`config.mk`:
```
export PLATFORM = asap7
export DESIGN_NAME = sensor_poll_scheduler
export DESIGN_NICKNAME = d
export VERILOG_FILES = /design/src/rtl/thermogrow_pkg.sv /design/src/rtl/thermo_interval_timer.sv /design/src/rtl/sensor_poll_scheduler.sv
export SDC_FILE = /design/constraint.sdc
export NUM_CORES = 1
export LEC_CHECK = 0
export BUFFER_PORTS_ARGS = -buffer_cell BUFx4_ASAP7_75t_R
export CORE_UTILIZATION = 45
export CORNER = TC
export CTS_CLUSTER_SIZE = 30
export DETAILED_ROUTE_END_ITERATION = 7
export PLACE_DENSITY = 0.65
export SETUP_SLACK_MARGIN = 10.0
export SLEW_MARGIN = 20
export SYNTH_ARGS = -nofsm -noshare
export SYNTH_HDL_FRONTEND = slang
export SYNTH_SLANG_ARGS = --single-unit
export TNS_END_PERCENT = 5
```
`constraint.sdc`:
```
# times in ps, capacitances in fF
create_clock -name clk -period 725 [get_ports clk]
set_input_delay 145 -clock clk [delete_from_list [all_inputs] [get_ports clk]]
set_output_delay 145 -clock clk [all_outputs]
set_load 2 [all_outputs]
```
`src/rtl/thermogrow_pkg.sv`:
```
// Shared constants for the thermogrow sensor path: clock rate, DHT11 timing
// defaults and the poll scheduler state encoding.
package thermogrow_pkg;

    localparam int CLK_HZ = 50_000_000;

    // The DHT11 must not be polled more often than once per second.
    localparam int DHT11_MIN_POLL_CYCLES = CLK_HZ;

    localparam int DEF_POLL_CYCLES    = 2 * CLK_HZ;
    localparam int DEF_TIMEOUT_CYCLES = CLK_HZ / 20;
    localparam int DEF_RETRY_CYCLES   = CLK_HZ / 10;
    localparam int DEF_MAX_ATTEMPTS   = 3;

    localparam logic [2:0] ST_IDLE_ENC        = 3'd0;
    localparam logic [2:0] ST_START_ENC       = 3'd1;
    localparam logic [2:0] ST_WAIT_RESP_ENC   = 3'd2;
    localparam logic [2:0] ST_BACKOFF_ENC     = 3'd3;
    localparam logic [2:0] ST_WAIT_PERIOD_ENC = 3'd4;

    typedef enum logic [2:0] {
        ST_IDLE        = ST_IDLE_ENC,
        ST_START       = ST_START_ENC,
        ST_WAIT_RESP   = ST_WAIT_RESP_ENC,
        ST_BACKOFF     = ST_BACKOFF_ENC,
        ST_WAIT_PERIOD = ST_WAIT_PERIOD_ENC
    } poll_state_t;

    function automatic int max3(input int a, input int b, input int c);
        int m;
        m = (a > b) ? a : b;
        return (m > c) ? m : c;
    endfunction

endpackage

```
`src/rtl/thermo_interval_timer.sv`:
```
// Up-counter with synchronous clear and a terminal-count compare, shared by
// every timed state of the poll scheduler.
module thermo_interval_timer #(
    parameter int WIDTH = 8
) (
    input  logic             clk,
    input  logic             rst,
    input  logic             clear,
    input  logic [WIDTH-1:0] terminal,
    output logic             done
);

    logic [WIDTH-1:0] count_r;

    // Count from zero after each clear; saturate so an indefinite stay never wraps.
    always_ff @(posedge clk) begin
        if (!rst) begin
            count_r <= {WIDTH{1'b0}};
        end else if (clear) begin
            count_r <= {WIDTH{1'b0}};
        end else if (count_r != {WIDTH{1'b1}}) begin
            count_r <= count_r + WIDTH'(1'b1);
        end else begin
            count_r <= count_r;
        end
    end

    assign done = (count_r == terminal);

endmodule

```
`src/rtl/sensor_poll_scheduler.sv`:
```
// DHT11 poll scheduler: periodic read requests, response timeout, retry with
// backoff, and latching of validated temperature/humidity readings.
module sensor_poll_scheduler
    import thermogrow_pkg::*;
#(
    parameter int POLL_CYCLES    = DEF_POLL_CYCLES,
    parameter int TIMEOUT_CYCLES = DEF_TIMEOUT_CYCLES,
    parameter int RETRY_CYCLES   = DEF_RETRY_CYCLES,
    parameter int MAX_ATTEMPTS   = DEF_MAX_ATTEMPTS
) (
    input  logic       clk,
    input  logic       rst,
    input  logic       enable,
    input  logic       force_poll,
    output logic       rd_start,
    input  logic       rd_done,
    input  logic       rd_err,
    input  logic [7:0] rd_temp,
    input  logic [7:0] rd_hum,
    output logic [7:0] temperature,
    output logic [7:0] humidity,
    output logic       data_valid,
    output logic       update,
    output logic       sensor_fault,
    output logic [3:0] attempt
);

    localparam int MAX_CYC = max3(POLL_CYCLES, TIMEOUT_CYCLES, RETRY_CYCLES);
    localparam int TIMER_W = (MAX_CYC > 1) ? $clog2(MAX_CYC) : 1;

    localparam logic [TIMER_W-1:0] TC_POLL    = TIMER_W'(POLL_CYCLES - 1);
    localparam logic [TIMER_W-1:0] TC_TIMEOUT = TIMER_W'(TIMEOUT_CYCLES - 1);
    localparam logic [TIMER_W-1:0] TC_RETRY   = TIMER_W'(RETRY_CYCLES - 1);
    localparam logic [3:0]         MAX_ATT    = 4'(MAX_ATTEMPTS);

    poll_state_t        state_r;
    poll_state_t        state_nxt_s;
    logic [TIMER_W-1:0] tc_s;
    logic               tmr_clr_s;
    logic               tmr_done_s;

    logic       rd_start_r, rd_start_nxt_s;
    logic [7:0] temp_r, temp_nxt_s;
    logic [7:0] hum_r, hum_nxt_s;
    logic       valid_r, valid_nxt_s;
    logic       update_r, update_nxt_s;
    logic       fault_r, fault_nxt_s;
    logic [3:0] attempt_r, attempt_nxt_s;

    // Terminal count for the state currently being timed.
    always_comb begin
        tc_s = {TIMER_W{1'b0}};
        case (state_r)
            ST_WAIT_RESP:   tc_s = TC_TIMEOUT;
            ST_BACKOFF:     tc_s = TC_RETRY;
            ST_WAIT_PERIOD: tc_s = TC_POLL;
            default:        tc_s = {TIMER_W{1'b0}};
        endcase
    end

    // The timer restarts from zero on every state entry.
    assign tmr_clr_s = (state_nxt_s != state_r);

    thermo_interval_timer #(
        .WIDTH(TIMER_W)
    ) u_timer (
        .clk      (clk),
        .rst      (rst),
        .clear    (tmr_clr_s),
        .terminal (tc_s),
        .done     (tmr_done_s)
    );

    // Next-state and next-output logic; outputs are registered from these values.
    always_comb begin
        state_nxt_s   = state_r;
        temp_nxt_s    = temp_r;
        hum_nxt_s     = hum_r;
        valid_nxt_s   = valid_r;
        update_nxt_s  = 1'b0;
        fault_nxt_s   = fault_r;
        attempt_nxt_s = attempt_r;
        case (state_r)
            ST_IDLE: begin
                if (enable) begin
                    state_nxt_s   = ST_START;
                    attempt_nxt_s = 4'd1;
                end else begin
                    state_nxt_s = ST_IDLE;
                end
            end
            ST_START: begin
                state_nxt_s = ST_WAIT_RESP;
            end
            ST_WAIT_RESP: begin
                // An error wins over a simultaneous done; a silent reader times out.
                if (rd_err || (tmr_done_s && !rd_done)) begin
                    if (attempt_r < MAX_ATT) begin
                        state_nxt_s = enable ? ST_BACKOFF : ST_IDLE;
                    end else begin
                        fault_nxt_s = 1'b1;
                        state_nxt_s = enable ? ST_WAIT_PERIOD : ST_IDLE;
                    end
                end else if (rd_done) begin
                    temp_nxt_s    = rd_temp;
                    hum_nxt_s     = rd_hum;
                    valid_nxt_s   = 1'b1;
                    update_nxt_s  = 1'b1;
                    fault_nxt_s   = 1'b0;
                    attempt_nxt_s = 4'd0;
                    state_nxt_s   = enable ? ST_WAIT_PERIOD : ST_IDLE;
                end else begin
                    state_nxt_s = ST_WAIT_RESP;
                end
            end
            ST_BACKOFF: begin
                if (!enable) begin
                    state_nxt_s = ST_IDLE;
                end else if (tmr_done_s) begin
                    state_nxt_s   = ST_START;
                    attempt_nxt_s = attempt_r + 4'd1;
                end else begin
                    state_nxt_s = ST_BACKOFF;
                end
            end
            ST_WAIT_PERIOD: begin
                if (!enable) begin
                    state_nxt_s = ST_IDLE;
                end else if (tmr_done_s || force_poll) begin
                    state_nxt_s   = ST_START;
                    attempt_nxt_s = 4'd1;
                end else begin
                    state_nxt_s = ST_WAIT_PERIOD;
                end
            end
            default: begin
                state_nxt_s = ST_IDLE;
            end
        endcase
        rd_start_nxt_s = (state_nxt_s == ST_START);
    end

    // State and output registers with synchronous active-low reset.
    always_ff @(posedge clk) begin
        if (!rst) begin
            state_r    <= ST_IDLE;
            rd_start_r <= 1'b0;
            temp_r     <= 8'd0;
            hum_r      <= 8'd0;
            valid_r    <= 1'b0;
            update_r   <= 1'b0;
            fault_r    <= 1'b0;
            attempt_r  <= 4'd0;
        end else begin
            state_r    <= state_nxt_s;
            rd_start_r <= rd_start_nxt_s;
            temp_r     <= temp_nxt_s;
            hum_r      <= hum_nxt_s;
            valid_r    <= valid_nxt_s;
            update_r   <= update_nxt_s;
            fault_r    <= fault_nxt_s;
            attempt_r  <= attempt_nxt_s;
        end
    end

    assign rd_start     = rd_start_r;
    assign temperature  = temp_r;
    assign humidity     = hum_r;
    assign data_valid   = valid_r;
    assign update       = update_r;
    assign sensor_fault = fault_r;
    assign attempt      = attempt_r;

endmodule

```
==> summary.md, run 1 <==
| Metric | Value |
|---|---|
| Outcome | `finished, final reports clean` |
| Most area-consuming cells after synthesis | `DFFHQNx1, OR3x1, OA211x2` |
| Sequential share of the synthesized area | `0.318` |
| Hold Vio Cnt, Final | `0` |
| Peak VDD IR | `1.46 mV` |
| RSZ-0062 raised after global routing | `no` |
| Mean routed wirelength per cell | `roughly 1.9 um` |
| Grt total ovfl | `0` |
| Final Setup Violations | `0` |
| Max-cap violation count | `0` |
| Share of cells above drive strength 1 | `0.393` |
| Reg-to-Reg End | `u_timer.count_r[22]` |
| Post-synthesis compound-gate area fraction | `0.211` |
| Fin util | `0.513` |
| Number of H-tree levels | `2` |
| R2R depth | `9` |
| Reg clk slew, reported paths | `57 ps` |
| Post_cts resized | `0` |
| Crit end category | `flop` |
| Post-DP HPWL | `735 um` |
| Critical Path Max Stage Delay | `between 100 and 150 ps` |
| Main combinational cell family by area after synthesis | `simple AND/OR/NAND/NOR gates` |
| Fin crit period | `577 ps` |
| Most frequent cells in the layout | `DFFHQNx1, INVx1, BUFx4, OR3x1, OR2x2` |
| Starting Density | `0.463` |
| Setup TNS | `0 ps` |
| Delay-heaviest family, CP | `simple AND/OR/NAND/NOR gates` |
| Post-layout instance area | `54.9 um^2` |
| Simple-gate share of the synthesized area | `0.332` |
| Worst Setup Path Type | `flop to flop` |
| Vias | `around 3600` |
| # rows | `38` |
| Fill count | `554` |
| Setup bufs post-CTS | `0` |
| Number of I/O pins | `46` |
| Initial DRC count | `56` |
| Net Count, Synth | `approximately 420` |
| Nature of the critical path startpoint | `flop` |
| Worst-path cell chain | `INVx1, AND2x2, OR5x1, AO32x1, OR5x1, AO21x1, OR4x1, OA211x2, AND2x4` |
| R2r startpoint | `state_r[1]` |
| Placed cells | `493` |
| CORE AREA | `about 110 um^2` |
| Most common cell after layout, fill and taps aside | `DFFHQNx1` |
| Worst Setup SP | `state_r[1]` |
| Hold_buf cts | `0` |
| Power Density | `~4300 nW/um^2` |
| R2R setup slack | `148 ps` |
| Fmax | `1730 MHz` |
| Vias in the first global route | `roughly 3300` |
| Crit path max fanout | `27` |
| Total track usage | `0.0763` |
| Mapped Cells | `393` |
| Fin nets | `446` |
| I/O Buffers | `45` |
| Die area | `around 160 um^2` |
| ANT nets after route | `0` |
| Syn avg cell area | `between 0.1 and 0.15 um^2` |
| CTS max path bufs | `2` |
| Worst Tran Pin Value | `about 160 ps` |
| Final Max Tran Viols | `0` |
| Via density per instance | `between 7 and 8` |
| Data required time of the critical path | `790 ps` |
| DP Area | `54.1 um^2` |
| Layout Cells excl Fill | `501` |
| Share of the synthesized area in the top cell type | `0.318` |
| Crit path DAT | `643 ps` |
| Flops & latches, synth | `54` |
| TritonCTS clock tree | `done` |
| Clock skew | `just under 7 ps` |
| Clock Latency Late Sink | `63 ps` |
| Crit-path slowest cell | `DFFHQNx1` |
| Cell count along the critical path | `9` |
| Post-synthesis adder-cell area fraction | `0` |
| Post-route clock period utilization | `0.796` |
| Post-synth top area cell | `DFFHQNx1` |
| Post-route DRC | `0` |
| Netlist Area Pre-Place | `49.5 um^2` |
| Die width | `12.5 um` |
| Max-slew headroom | `0.512` |
| Largest net degree at the start of global routing | `28` |
| Gpl congestion | `0.600` |
| Total wire length | `959 um` |
| First-pass GRT wire length | `1550 um` |
| CTS sink cnt | `54` |
| Hold WS | `66.1 ps` |
| CP Buf/Inv Count | `1` |
| Die height | `12.5 um` |
| HP Class | `flop to flop` |
| CTS Buf Count | `5` |
| Synth cell types | `39` |
| CP endpoint | `u_timer.count_r[22]` |
| Lkg Pwr | `between 50 and 60 nW` |
| TritonRoute pass-1 iters | `4` |
| Diodes inserted | `0` |
| Syn-to-layout area delta | `10.8%` |
| Xor/xnor cell area share of the yosys netlist | `0.0486` |
| CTS Root Cell | `BUFx2` |
| YS warnings | `1` |
| Most Frequent Cell on Critical Path | `OR5x1` |
==> stage by stage <==
stage / total power [mW] / worst slack (ps)
final: 0.235 / 148
after global routing: 0.243 / 129
after CTS: 0.236 / 157
after detailed placement: 0.196 / 165
after global placement: 0.196 / 171
after floorplan: 0.191 / 280
==> synth_stat cells (all sizes together) <==
library cell and n:
AND4 3, OR3 33, AOI21 4, AO22 2, AO21 14, BUF 22, AOI211 1, OAI22 1
OAI21 12, AO221 5, OA31 2, DFFHQN 54, INV 50, AO211 3, NAND2 22, AO222 1
AO31 2, OR4 15, OR5 11, NOR3 1, AO32 1, AND2 21, AND5 4, OR2 25
NAND3 2, XNOR2 8, AND3 21, NOR2 9, OA211 23, OA21 13, OA22 1, XOR2 7
==> kinds of logic after synthesis <==
logic type                after synthesis
DFF                                    54
buffers and inverters                  72
and+or+nand+nor                       167
AOI/OAI and AO/OA                      85
xor gates and xnor gates               15
==> routing by layer <==
layer / global-route usage / wire length [um] / vias up
M7: 0 / 0 / -
M1: - / - / 1441
M4: 0.0230 / 92 / 37
M3: 0.152 / 440 / 217
M5: 0.0217 / 35 / 2
M6: 0 / 0 / 0
M2: 0.175 / 391 / 1900
==> sequential cells by signal (all words and copies together) (netlist names) <==
| name | cells |
|---|---|
| humidity | 8 |
| rd_start | 1 |
| state_r | 3 |
| temperature | 8 |
| attempt | 4 |
| u_timer.count_r | 27 |
| update | 1 |
| data_valid | 1 |
| sensor_fault | 1 |
==> tightest hold or removal path: stages, from the launching register on <==
cell	delay [ps]
DFFHQNx1	56
INVx1	10
OA21x2	24
==> area by class of cell <==
cell class | count | area, um^2 | share of cell area
well taps | 76 | 2.22 | 0.0404
clock inverters | 3 | 0.350 | 0.00638
multi-input cells | 267 | 29.3 | 0.534
inverters | 50 | 2.22 | 0.0404
repair buffers | 46 | 4.68 | 0.0853
flip-flops and latches | 54 | 15.7 | 0.287
clock buffers | 5 | 0.365 | 0.00665
==> worst min path at each step <==
stage / depth (start not counted) / slack [ps] / endpoint / from
after floorplan: 2 / 68 / sensor_fault / sensor_fault
after global placement: 2 / 67 / data_valid / data_valid
after detailed placement: 2 / 68 / data_valid / data_valid
after CTS: 2 / 66 / data_valid / data_valid
after global routing: 2 / 71 / data_valid / data_valid
final: 2 / 66 / data_valid / data_valid
==> report_power, final <==
part           leakage, nW  internal [mW]  switching [mW]
Sequential            11.9         0.0961         0.00801
Combinational         43.1         0.0423          0.0455
Clock                0.801         0.0105          0.0323
Total                 55.8          0.149          0.0858
No activity file was read; power rests on OpenSTA's default activity.
==> run 2, diff against run 1 <==
--- a/config.mk
+++ b/config.mk
@@ -10,7 +10,7 @@
 export CORNER = TC
 export CTS_CLUSTER_SIZE = 30
 export DETAILED_ROUTE_END_ITERATION = 7
-export PLACE_DENSITY = 0.65
+export PLACE_DENSITY = 0.67
 export SETUP_SLACK_MARGIN = 10.0
 export SLEW_MARGIN = 20
 export SYNTH_ARGS = -nofsm -noshare
==> constraint.sdc (replaced) <==
# times in ps, capacitances in fF
create_clock -name clk -period 480 [get_ports clk]
set_input_delay 96 -clock clk [delete_from_list [all_inputs] [get_ports clk]]
set_output_delay 96 -clock clk [all_outputs]
set_load 2 [all_outputs]
==> run 2 against run 1 <==
Compared with the run above: worst hold slack worse by 0.22 ps; clock skew up 1.4 ps; first-iteration DRC count up 70%.
==> summary.md, run 2 (synthesis results as in run 1) <==
| Metric | Value |
|---|---|
| Hold EP | `data_valid` |
| Vias in the first global route | `around 3300` |
| CORE AREA | `107 um^2` |
| Worst Setup Path Type | `flop to flop` |
| Crit path max fanout | `13` |
| Starting Density | `0.463` |
| Nature of the critical path startpoint | `flop` |
| Internal | `roughly 0.24 mW` |
| Post-layout instance area | `57.2 um^2` |
| Net Switching | `between 0.1 and 0.15 mW` |
| Mean routed wirelength per cell | `1.98 um` |
| R2R depth | `11` |
| Setup TNS | `0 ps` |
| WL M4 | `around 110 um` |
| Worst Setup SP | `state_r[2]` |
| Lkg Pwr | `60.3 nW` |
| R2R setup slack | `16 ps` |
| TritonRoute pass-1 iters | `4` |
| Largest register FFs | `27` |
| Total wire length | `1030 um` |
| Crit end category | `flop` |
| Grt total ovfl | `0` |
| Power Density | `6520 nW/um^2` |
| Final Max Tran Viols | `0` |
| Most common cell after layout, fill and taps aside | `DFFHQNx1` |
| Outcome | `finished, final reports clean` |
| Largest net degree at the start of global routing | `28` |
| Data required time of the critical path | `547 ps` |
| Max-cap violation count | `0` |
| Clock skew | `between 8 and 9 ps` |
| CTS Root Cell | `BUFx2` |
| CTS max path bufs | `2` |
| Total track usage | `0.0786` |
| Hold_buf cts | `0` |
| Fin nets | `466` |
| Gate power share | `0.424` |
| CTS sink cnt | `54` |
| Crit path DAT | `about 530 ps` |
| Fin crit period | `between 400 and 500 ps` |
| Final worst slack | `around 16 ps` |
| ANT nets after route | `0` |
| I/O Buffers | `45` |
| Via density per instance | `7.14` |
| Largest Register | `u_timer.count_r` |
| M2 wire length | `414 um` |
| Clock Latency Late Sink | `about 64 ps` |
| RSZ-0062 raised after global routing | `yes` |
| Dpl ws | `roughly 19 ps` |
| Number of H-tree levels | `2` |
| Initial DRC count | `95` |
| Most frequent cells in the layout | `DFFHQNx1, INVx1, BUFx4, OR3x1, OR2x2` |
| Max-slew headroom | `0.650` |
| Share of cells above drive strength 1 | `0.427` |
| Post-route DRC | `0` |
| Number of I/O pins | `between 40 and 50` |
| Reg clk slew, reported paths | `56 ps` |
| Fmax | `between 2000 and 2500 MHz` |
| Fill count | `584` |
| Final Setup Violations | `0` |
| First-pass GRT wire length | `1580 um` |
| Post-DP HPWL | `between 700 and 800 um` |
| Flop pwr share | `0.407` |
| Die area | `156 um^2` |
| TritonCTS clock tree | `done` |
| # rows | `38` |
| Vias | `roughly 3700` |
| Post-route clock period utilization | `0.966` |
| Peak VDD IR | `~2.6 mV` |
| Die width | `12.5 um` |
| R2r startpoint | `state_r[2]` |
| Syn-to-layout area delta | `15.5%` |
| Wire length on M3 | `about 480 um` |
| Net Sw Frac | `0.363` |
| Die height | `12.5 um` |
| WHS Path Cells | `2` |
| Clk network pwr share | `0.169` |
| Worst Tran Pin Value | `112 ps` |
| Hold Vio Cnt, Final | `0` |
| Reg-to-Reg End | `u_timer.count_r[18]` |
| Tot Pwr | `0.373 mW` |
| HP Class | `flop to flop` |
| CTS Buf Count | `5` |
| DP Area | `55.1 um^2` |
| Gpl congestion | `0.622` |
| Diodes inserted | `0` |
| HP Start | `data_valid` |
run 2: worst max path at each step:
stage	endpoint	slack, ps	depth (start not counted)
2_1_floorplan	u_timer.count_r[11]	35	12
3_3_place_gp	u_timer.count_r[18]	17	10
3_5_place_dp	u_timer.count_r[13]	19	10
4_1_cts	u_timer.count_r[20]	13	10
5_1_grt	u_timer.count_r[22]	6	11
6_report	u_timer.count_r[18]	16	11
run 2: layer usage:
layer,share of wire,vias to the layer above,global-route usage
M2,0.40,1992,0.184
M6,0,0,0
M3,0.46,212,0.155
M1,-,1481,-
M5,0.032,0,0.0200
M7,0,-,0
M4,0.10,33,0.0233
run 2: layout make-up:
class,instances,area [um^2],share of cell area
inverter,50,2.25,0.0393
multi-input combinational,267,29.3,0.513
sequential,54,15.8,0.276
timing repair buffer,66,6.77,0.118
tap,76,2.22,0.0388
clock inverter,3,0.496,0.00867
clock buffer,5,0.365,0.00637
run 2: power groups by stage:
| stage | clock (mW) | sequential [mW] | combinational [mW] |
|---|---|---|---|
| floorplan | 0 | 0.156 | 0.133 |
| global placement | 0 | 0.158 | 0.145 |
| detailed placement | 0 | 0.158 | 0.145 |
| CTS | 0.0648 | 0.152 | 0.145 |
| global route | 0.0690 | 0.152 | 0.164 |
| finish | 0.0630 | 0.152 | 0.158 |
run 2: per-stage QoR:
stage | std cells | utilization | hold WS (ps)
after global placement | 503 | 0.516 | 67.7
after floorplan | 393 | - | 68.2
after global routing | 521 | 0.535 | 67.1
after CTS | 511 | 0.524 | 66.3
after detailed placement | 503 | 0.516 | 67.6
final | 521 | 0.535 | 65.9
run 2: repair_timing:
item	CTS	global route
setup buffers	0	8
endpoints found under the setup margin	0	27
hold endpoints to repair	0	0
gates resized for setup	0	8
run 2: worst max-delay path: stages, from the launching register on:
cell and delay [ps]:
DFFHQNx1 78, BUFx6f 30, BUFx3 22, OR5x1 39
AO222x2 41, AO221x1 34, OR5x1 53, OA22x2 38
OA211x2 32, OA211x2 41, BUFx6f 28, AND2x4 23
